**src/rtl/bayer_mosaic_if.sv**
```systemverilog
// Pixel-in / Bayer-sample-out stream bundle for bayer_mosaic.
// slave is the mosaic block's view, master is the producer/sink side.
interface bayer_mosaic_if;
    logic        in_valid;
    logic        in_ready;
    logic [31:0] in_pixel;
    logic        out_valid;
    logic        out_ready;
    logic [7:0]  out_data;
    logic [10:0] out_addr;
    logic        out_sof;
    logic        out_eol;
    logic        out_eof;

    modport slave (
        input  in_valid, in_pixel, out_ready,
        output in_ready, out_valid, out_data, out_addr, out_sof, out_eol, out_eof
    );

    modport master (
        output in_valid, in_pixel, out_ready,
        input  in_ready, out_valid, out_data, out_addr, out_sof, out_eol, out_eof
    );
endinterface

```
**src/rtl/bayer_mosaic.sv**
```systemverilog
// RGBA raster stream to single-sample Bayer (RGGB) mosaic.
// One output register stage; in_ready is the usual skid-less pass-through
// (ready whenever the output slot is empty or being drained).
module bayer_mosaic #(
    parameter int WIDTH  = 40,
    parameter int HEIGHT = 30
) (
    input  logic           clk,
    input  logic           reset,
    bayer_mosaic_if.slave  s,
    output logic [7:0]     frame_count
);

    logic [5:0]  x;
    logic [4:0]  y;
    logic        accept;
    logic        consume;
    logic        last_x;
    logic        last_y;
    logic [7:0]  sample;
    logic [10:0] addr;
    logic        unused_alpha;

    // Alpha carries no information for the mosaic.
    assign unused_alpha = ^s.in_pixel[7:0];

    assign s.in_ready = !reset && (!s.out_valid || s.out_ready);
    assign accept     = s.in_valid && s.in_ready;
    assign consume    = s.out_valid && s.out_ready;
    assign last_x     = (x == 6'(WIDTH - 1));
    assign last_y     = (y == 5'(HEIGHT - 1));
    assign addr       = 11'(y) * 11'(WIDTH) + 11'(x);

    // Pick the colour channel for the RGGB site at (x, y).
    always_comb begin
        sample = s.in_pixel[23:16];
        case ({x[0], y[0]})
            2'b00:   sample = s.in_pixel[31:24];
            2'b11:   sample = s.in_pixel[15:8];
            default: sample = s.in_pixel[23:16];
        endcase
    end

    // Raster position of the next pixel to be accepted.
    always_ff @(posedge clk) begin
        if (reset) begin
            x <= '0;
            y <= '0;
        end else if (accept) begin
            if (last_x) begin
                x <= '0;
                y <= last_y ? '0 : y + 5'd1;
            end else begin
                x <= x + 6'd1;
            end
        end
    end

    // Output register: load on accept, empty when drained with nothing behind it.
    always_ff @(posedge clk) begin
        if (reset) begin
            s.out_valid <= 1'b0;
            s.out_data  <= '0;
            s.out_addr  <= '0;
            s.out_sof   <= 1'b0;
            s.out_eol   <= 1'b0;
            s.out_eof   <= 1'b0;
        end else if (accept) begin
            s.out_valid <= 1'b1;
            s.out_data  <= sample;
            s.out_addr  <= addr;
            s.out_sof   <= (x == '0) && (y == '0);
            s.out_eol   <= last_x;
            s.out_eof   <= last_x && last_y;
        end else if (consume) begin
            s.out_valid <= 1'b0;
        end
    end

    // Frames count when the final sample leaves, not when it enters.
    always_ff @(posedge clk) begin
        if (reset) frame_count <= '0;
        else if (consume && s.out_eof) frame_count <= frame_count + 8'd1;
    end

endmodule

```
**src/flat_wrapper.sv**
```systemverilog
// flat-port wrapper written by rule: the top's interface ports become plain ports
module bayer_mosaic_flat 
#(
    parameter int WIDTH  = 40,
    parameter int HEIGHT = 30
)
  (clk, reset, frame_count, s_in_valid, s_in_pixel, s_out_ready, s_in_ready, s_out_valid, s_out_data, s_out_addr, s_out_sof, s_out_eol, s_out_eof);
  bayer_mosaic_if s_i ();
  input  logic clk;
  input  logic reset;
  output logic [7:0] frame_count;
  input wire logic [$bits(s_i.in_valid)-1:0] s_in_valid;
  input wire logic [$bits(s_i.in_pixel)-1:0] s_in_pixel;
  input wire logic [$bits(s_i.out_ready)-1:0] s_out_ready;
  output wire logic [$bits(s_i.in_ready)-1:0] s_in_ready;
  output wire logic [$bits(s_i.out_valid)-1:0] s_out_valid;
  output wire logic [$bits(s_i.out_data)-1:0] s_out_data;
  output wire logic [$bits(s_i.out_addr)-1:0] s_out_addr;
  output wire logic [$bits(s_i.out_sof)-1:0] s_out_sof;
  output wire logic [$bits(s_i.out_eol)-1:0] s_out_eol;
  output wire logic [$bits(s_i.out_eof)-1:0] s_out_eof;
  assign s_i.in_valid = s_in_valid;
  assign s_i.in_pixel = s_in_pixel;
  assign s_i.out_ready = s_out_ready;
  assign s_in_ready = s_i.in_ready;
  assign s_out_valid = s_i.out_valid;
  assign s_out_data = s_i.out_data;
  assign s_out_addr = s_i.out_addr;
  assign s_out_sof = s_i.out_sof;
  assign s_out_eol = s_i.out_eol;
  assign s_out_eof = s_i.out_eof;
  bayer_mosaic #(.WIDTH(WIDTH), .HEIGHT(HEIGHT)) u_core (.clk(clk), .reset(reset), .s(s_i), .frame_count(frame_count));
endmodule
```
**config.mk**
```make
export PLATFORM = asap7
export DESIGN_NAME = bayer_mosaic_flat
export DESIGN_NICKNAME = d
export VERILOG_FILES = /design/src/rtl/bayer_mosaic_if.sv /design/src/rtl/bayer_mosaic.sv /design/src/flat_wrapper.sv
export SDC_FILE = /design/constraint.sdc
export NUM_CORES = 1
export LEC_CHECK = 0
export ABC_CLOCK_PERIOD_IN_PS = 1170
export BUFFER_PORTS_ARGS = -buffer_cell BUFx2_ASAP7_75t_R
export CAP_MARGIN = 20
export CORE_MARGIN = 1
export CORE_UTILIZATION = 30
export CORNER = TC
export DETAILED_ROUTE_END_ITERATION = 10
export PLACE_DENSITY = 0.63
export SKIP_CTS_REPAIR_TIMING = 1
export SLEW_MARGIN = 0
export SYNTH_ARGS = -nofsm -noshare
export SYNTH_HDL_FRONTEND = slang
export SYNTH_SLANG_ARGS = --single-unit
export TNS_END_PERCENT = 10
```
**constraint.sdc**
```tcl
# times in ps, capacitances in fF
create_clock -name clk -period 1170 [get_ports clk]
set_clock_uncertainty 15 [all_clocks]
set_input_delay 117 -clock clk [delete_from_list [all_inputs] [get_ports clk]]
set_output_delay 117 -clock clk [all_outputs]
set_load 2 [all_outputs]
```
======== After elaboration in Yosys (flattened, before gate mapping) ========
Index checks and enable logic that the tools add are counted.
word-level totals
  register bits ........................... 42
  bits in latches ......................... 0
  memory bits (writable) .................. 0
  bits in read-only memories .............. 0
  bits of input ports ..................... 36
  output and inout port bits .............. 32
  logic and storage cells ................. 36
  memories ................................ 0
cells by class
  add/subtract/negate cells ............... 4
  multipliers ............................. 1
  divide/modulo/power cells ............... 0
  order comparisons ....................... 0
  eq/ne operators ......................... 3
  shift-type cells ........................ 0
  mux-type cells .......................... 5
  bitwise operators ....................... 0
  reductions and logical operators ........ 14
operators by type and width
  cell                                                                count
  8-bit one-hot mux with 2 select lines                               1
  11-bit by 6-bit adder with 11-bit output                            1
  8-bit by 1-bit adder with 8-bit output, second input constant       1
  5-bit by 3-bit multiplier with 8-bit output, second input constant  1
  6-bit by 1-bit adder with 6-bit output, second input constant       1
  6-bit equality test, second input constant                          1
  1-bit logical AND                                                   6
  6-bit logical NOT                                                   1
  6-bit 2-to-1 mux                                                    1
  5-bit by 1-bit adder with 5-bit output, second input constant       1
  5-bit equality test, second input constant                          1
  5-bit logical NOT                                                   1
  5-bit 2-to-1 mux                                                    1
  2-bit equality test, second input constant                          1
  1-bit logical NOT                                                   2
  2-bit logical NOT                                                   1
  1-bit 2-to-1 mux                                                    2
  2-bit AND reduction                                                 1
  2-bit nonzero test                                                  1
  1-bit logical OR                                                    1

======== Logic depth before layout (Yosys ltp) ========
Gate-level depths: netlist of run 1.
  word-level depth ........................ 5
  mapped depth ............................ 11
  mapped depth without buffers ............ 10

======== Least setup slack after synthesis of run 1 ========
No wires, ideal clock.
  path kind ............................... reg2reg
  from .................................... register u_core.y[3]
  to ...................................... register, netlist name u_core.s.out_addr[9]
  library setup time ...................... 20.1 ps
  arrival time ............................ 389.3 ps
  required time ........................... 1134.9 ps
  setup slack ............................. 745.6 ps
  cell stages (with the launch flop) ...... 11
  buffers on the path ..................... 1
  clock period less this slack ............ 424.4 ps
  path through ............................ DFFHQNx1 > BUFx2 > XNOR2x2 > OR2x2 > INVx1 > FAx1 > AOI21x1 > AND3x1 > FAx1 > NAND2x1 > OA211x2
on the way
  word-level cells in the longest chain between the ends .. 2
ends and longest elaborated chain
  item                                         line                text
  from (decl)                                  bayer_mosaic.sv:15  logic [4:0] y;
  from (signal assigned)                       bayer_mosaic.sv:52  y <= last_y ? '0 : y + 5'd1;
  5-bit by 3-bit multiplier with 8-bit output  bayer_mosaic.sv:32  assign addr = 11'(y) * 11'(WIDTH) + 11'(x);
  11-bit by 6-bit adder with 11-bit output     bayer_mosaic.sv:32
Every way passes these cells.
A chain may end at the register's enable or synchronous reset.

======== Worst setup path after layout of run 1 ========
  from .................................... register u_core.y[1]
  to ...................................... register, netlist name u_core.s.out_addr[9]
on the way
  word-level cells in the longest chain between the ends .. 2
ends and longest elaborated chain
  item                                         line
  5-bit by 3-bit multiplier with 8-bit output  bayer_mosaic.sv:32
  11-bit by 6-bit adder with 11-bit output     bayer_mosaic.sv:32
Every way passes these cells.

==> results of run 1 <==
where the power goes:
part | total, W | switching [W] | internal, W
sequential | 0.0000452 | 0.00000106 | 0.0000442
combinational | 0.0000119 | 0.00000616 | 0.00000569
clock | 0.0000360 | 0.0000147 | 0.0000213
worst register-to-register path, stage delays in order (launching register included):
cell and delay, ps:
DFFHQNx1 89, XNOR2x2 58, OR2x2 27, INVx1 11, FAx1 85, AOI21x1 39, AND3x1 35, FAx1 48
NAND2x1 19, OA211x2 29
layout by cell type (no fill, tap or decap), types with 4 or more instances in the layout:
| master | synthesis | layout |
|---|---|---|
| INVx1 | 61 | 61 |
| DFFHQNx1 | 42 | 42 |
| BUFx2 | 19 | 59 |
| FAx1 | 4 | 4 |
| AND3x1 | 13 | 13 |
| OR2x2 | 10 | 10 |
| NAND2x1 | 41 | 41 |
| OR3x1 | 28 | 28 |
| OAI21x1 | 7 | 7 |
| AOI21x1 | 4 | 4 |
| AOI211x1 | 5 | 5 |
| OA211x2 | 26 | 26 |
| NOR2x1 | 11 | 11 |
| OR4x1 | 9 | 9 |
| BUFx4 | 0 | 5 |
| XNOR2x2 | 9 | 9 |
| AO21x1 | 5 | 5 |
final timing paths:
path / cells past startpoint / startpoint / slack [ps] / endpoint
worst min register to register: 2 / u_core.s.out_data[2] / 46 / u_core.s.out_data[2]
worst max register to register: 9 / u_core.y[1] / 706 / u_core.s.out_addr[9]
worst max-delay path: 9 / u_core.y[1] / 706 / u_core.s.out_addr[9]
worst min-delay path: 2 / u_core.s.out_data[2] / 46 / u_core.s.out_data[2]
logic make-up after synthesis:
| family | share of synthesized area, % |
|---|---|
| adder cells (fa/ha/maj) | 2.18 |
| AND/OR/NAND/NOR | 29.9 |
| buffers and inverters | 12.7 |
| AO/OA/AOI/OAI | 17.5 |
| flip-flops | 32.7 |
| XOR/XNOR | 5.13 |
registers in the layout, summed over array words and instances (netlist names):
register / cells
u_core.s.out_addr: 11
u_core.frame_count: 8
u_core.s.out_data: 8
u_core.x: 6
u_core.y: 5
u_core.s.out_eof: 1
u_core.s.out_eol: 1
u_core.s.out_sof: 1
u_core.s.out_valid: 1
stage by stage:
step,power (W),worst slack [ps],cells
6_report,0.0000931,706,448
2_1_floorplan,0.0000552,746,323
4_1_cts,0.0000937,710,448
5_1_grt,0.0000958,691,448
3_5_place_dp,0.0000591,706,440
3_3_place_gp,0.0000590,708,440
per-layer routing:
layer | up-vias | share of wire (%) | track usage (%)
M4 | 43 | 7.6 | 1.85
M5 | 0 | 4.7 | 1.76
M7 | - | 0 | 0
M6 | 0 | 0 | 0
M2 | 1406 | 43 | 11.5
M1 | 1132 | - | -
M3 | 134 | 45 | 9.07
area by class of cell:
cell class / instances / area, um^2 / area share, %
flip-flops and latches: 42 / 12.2 / 28.1
inverters: 62 / 2.73 / 6.26
clock buffers: 8 / 1.27 / 2.91
repair buffers: 60 / 4.39 / 10.1
multi-input cells: 194 / 20.5 / 47.1
well taps: 82 / 2.39 / 5.49
==> flow_summary.toml, run 1 <==
[logic_synthesis]
syn_area_um2 = 37.5
synth_largest_area_cell = "DFFHQNx1"
yosysWarningCount = 1
ys_seq_area_share_pct = 32.7
synth_ff_type = "DFFHQNx1"
avgSynthCellArea_um2 = 0.116
synth-seq-cells = 42
async_flop_share_pct = 0
ys_top_cells_by_area = "DFFHQNx1, NAND2x1, OA211x2, INVx1, OR3x1"
synth_cell_types = 28
syn_inst = 323
synth_top_area_share_pct = 32.7
yosysMostFrequentCell = "INVx1"
synth_nets = 363
synth_common_cells = "INVx1, DFFHQNx1, NAND2x1"

[sta]
fmax_mhz = 2150
grt_setup_unrepaired = "no"
holdWs_ps = 46.1
worst_slew_pin_slew_ps = 172
slew-limit-headroom_pct = 46.1
finalCritPeriodShare_pct = 39.7
setup_viol = 0
slew_violations = 0
hold_violations = 0
finalCriticalPeriod_ps = 464
fin_tns_setup_ps = 0

[finish]
syn_to_final_growth_pct = 16.1
fillers = 617
nNetsFinal = 405
n_antenna_cell = 0
postLayoutCoreUtil_pct = 35.3
drive_above_1_share_pct = 33.6
fin_area_um2 = 43.5

[status]
outcome = "completed"

[critical_path]
crit_path_end_kind = "register"
worst-setup-path-type = "reg2reg"
crit_buf_inv = 1
crit_arrival_ps = 496
worstPathMaxFanout = 10
cp_top_family = "adder cells"
required_ps = 1202
start_kind = "register"
crit_slowest_cell = "DFFHQNx1"
path_common_cell = "FAx1"
worstPathCellList = "XNOR2x2 > OR2x2 > INVx1 > FAx1 > AOI21x1 > AND3x1 > FAx1 > NAND2x1 > OA211x2"
max_stage_delay_ps = 89

[route]
antenna_left = 0
wl_um = 701
wl_m3_um = 312
drc = 0
drt_iter0_markers = 55
drt_pass1_iterations = 4
routedLengthm2_um = 302
wl_per_cell_um = 1.56
wl_m4_um = 53
viasPerCell = 6.06
via_count = 2715

[placement]
dpl_cell_area_um2 = 42.3
dp_hpwl_um = 507
portBuffers = 59
gp_congestion = 0.527

[clock_network]
cts.sink_count = 42
clockBufferDepth = 2
ctsRootBufferMaster = "BUFx4"
clk_latency_ps = 57
path_clk_slew_ps = 26
cts_buffers = 5
cts_tree = "done"
ctsHtreeMaxLevel = 2

[global_route]
grt.total_usage_pct = 4.91
grt_overflow_total = 0
grt_max_degree = 43
grt_pass1_vias = 2599
grt_pass1_wl_mm = 1.15

[power_and_ir_drop]
power.density_nw_per_um2 = 2140
ir_worst_vdd_mv = 1.08
leakagePower_nw = 39.0

[floorplanning]
io_pins = 68
die_area_um2 = 174
core_um2 = 123
rows = 41
die_h_um = 13.2
initial_core_util_pct = 30.5
die_w_um = 13.2

[worst_hold_path]
hp-class = "reg2reg"

[flow_run]
drv_cap = 0
(Power assumes the default switching activity.)
==> run 2: changes to the inputs <==
ABC_CLOCK_PERIOD_IN_PS = 420   (was 1170)
PLACE_DENSITY = 0.65   (was 0.63)
clock period = 420 ps   (was 1170 ps; I/O delays follow)
==> run 2 against run 1 <==
Total power grew 140%. Die area unchanged. Global-route usage is 0.068 points lower. Critical path depth unchanged. Final cell count is 1.8% higher. Sequential share of layout area decreased by 0.15 points. Design area grew 0.54%. Flip-flop and latch count unchanged.
==> flow_summary.toml, run 2 (synthesis gave the netlist of run 1 again) <==
[global_route]
grt-busiest-layer = "M2"
grt_pass1_vias = 2479
grt_overflow_total = 0
use_m2_pct = 11.0
grtUsagem3_pct = 9.49
grt_pass1_wl_mm = 1.13
m4_usage_pct = 2.46
grt.total_usage_pct = 4.84
grt_max_degree = 42

[finish]
n_antenna_cell = 0
fillers = 603
drive_above_1_share_pct = 35.3
top_register = "u_core.s.out_addr"
syn_to_final_growth_pct = 16.7
nNetsFinal = 415
layout_common_cells = "INVx1, BUFx2, DFFHQNx1"
final_cells = 456
largest_reg_flops = 11
postLayoutCoreUtil_pct = 35.5
largestRegisters = "u_core.s.out_addr: 11 flops, u_core.frame_count: 8 flops, u_core.s.out_data: 8 flops"

[placement]
gp_congestion = 0.537
portBuffers = 59
dp_hpwl_um = 532
post-place-ws_ps = 26.5
place_inst = 449

[floorplanning]
rows = 41
initial_core_util_pct = 30.5
io_pins = 68
die_area_um2 = 174
die_w_um = 13.2
die_h_um = 13.2
core_um2 = 123

[route]
wl_um = 679
antenna_left = 0
viasPerCell = 5.83
drt_iter0_markers = 102
wl_per_cell_um = 1.49
drc = 0
via_count = 2660
drt_pass1_iterations = 3

[power_and_ir_drop]
power_frac_seq_pct = 56.9
p_sw_w = 0.0000549
power.density_nw_per_um2 = 5040
power_frac_comb_pct = 15.4
fin_total_pwr_w = 0.000220
power_frac_clock_pct = 27.7
leakagePower_nw = 39.8
p_int_w = 0.000166
ir_worst_vdd_mv = 2.83
power_switching_share_pct = 24.9

[worst_hold_path]
holdCritStartpoint = "reset"
whs_path_depth = 3
hp-class = "in2reg"
whs_endpoint = "u_core.s.out_addr[8]"

[sta]
grt_setup_unrepaired = "no"
setup_viol = 0
slew-limit-headroom_pct = 49.3
finalCritPeriodShare_pct = 93.0
fin_tns_setup_ps = 0
worst_slew_pin_slew_ps = 162
slew_violations = 0
fmax_mhz = 2560
fin_ws_ps = 29.6
finalCriticalPeriod_ps = 390
hold_violations = 0

[critical_path]
r2r_setup_slack_ps = 30
path_common_cell = "FAx1"
cp_top_family = "simple AND/OR/NAND/NOR gates"
timing.rr.end = "u_core.s.out_addr[9]"
crit_buf_inv = 2
r2r_start = "u_core.y[1]"
start_kind = "register"
worstPathMaxFanout = 9
crit_path_end_kind = "register"
max_stage_delay_ps = 57
crit_slowest_cell = "DFFHQNx1"
critPathLaunch = "u_core.y[1]"
worst-setup-path-type = "reg2reg"
crit_arrival_ps = 419
reg2reg_depth = 9
worstPathCellList = "BUFx3 > INVx1 > FAx1 > OR4x1 > AOI21x1 > AND3x1 > FAx1 > NAND2x1 > OA211x2"
required_ps = 449

[clock_network]
cts_buffers = 5
cts.sink_count = 42
path_clk_slew_ps = 23
clockBufferDepth = 2
ctsRootBufferMaster = "BUFx4"
ctsHtreeMaxLevel = 2
clk_latency_ps = 55
cts_tree = "done"

[flow_run]
drv_cap = 0

[status]
outcome = "completed"
run 2: changes by cell type in the layout (fill, tap and decap cells not counted):
| cell | previous run | this run |
|---|---|---|
| BUFx3 | 1 | 10 |
| BUFx10 | 1 | 0 |
| BUFx2 | 59 | 60 |
| BUFx24 | 1 | 0 |
| INVx1 | 61 | 60 |
| INVx2 | 1 | 2 |
run 2: how the worst max path moves through the flow:
stage,to,cells past startpoint
floorplan,u_core.s.out_addr[9],10
detailed placement,u_core.s.out_addr[9],9
global route,u_core.s.out_addr[9],9
global placement,u_core.s.out_addr[9],9
CTS,u_core.s.out_addr[9],9
finish,u_core.s.out_addr[9],9
run 2: final cells by class:
type / count / area (um^2) / area share (%)
Multi-Input combinational cell: 194 / 20.5 / 46.9
Sequential cell: 42 / 12.2 / 28.0
Timing Repair Buffer: 70 / 5.25 / 12.0
Inverter: 62 / 2.74 / 6.26
Tap cell: 82 / 2.39 / 5.46
Clock buffer: 6 / 0.627 / 1.43
run 2: routing by layer:
metal  routed length, um  vias to the layer above  part of all wire [%]
M1                     -                     1150                     -
M2                   286                     1392                    42
M3                   325                       95                    48
M4                    58                       23                   8.5
M5                     9                        0                   1.3
M6                     0                        0                     0
M7                     0                        -                     0
run 2: metrics by stage:
stage	area, um^2	hold WS [ps]
4_1_cts	43.7	-4.40
3_3_place_gp	43.1	46.8
5_1_grt	43.8	12.9
3_5_place_dp	43.1	46.8
6_report	43.8	12.9
2_1_floorplan	37.6	37.9
run 2: power groups by stage:
stage / registers (W) / clock network, W / logic, W
floorplan: 0.000130 / 0 / 0.0000234
global placement: 0.000130 / 0 / 0.0000341
detailed placement: 0.000130 / 0 / 0.0000342
CTS: 0.000125 / 0.0000628 / 0.0000343
global route: 0.000126 / 0.0000659 / 0.0000360
finish: 0.000125 / 0.0000611 / 0.0000340
run 2: worst reg2reg max path, delay by kind of cell, from the launching register on:
family                     cells  stage delay, ps
AOI/OAI and AO/OA              2              54
adders and majority gates      2              94
buffers and inverters          2              54
DFF                            1              57
and+or+nand+nor                3             106
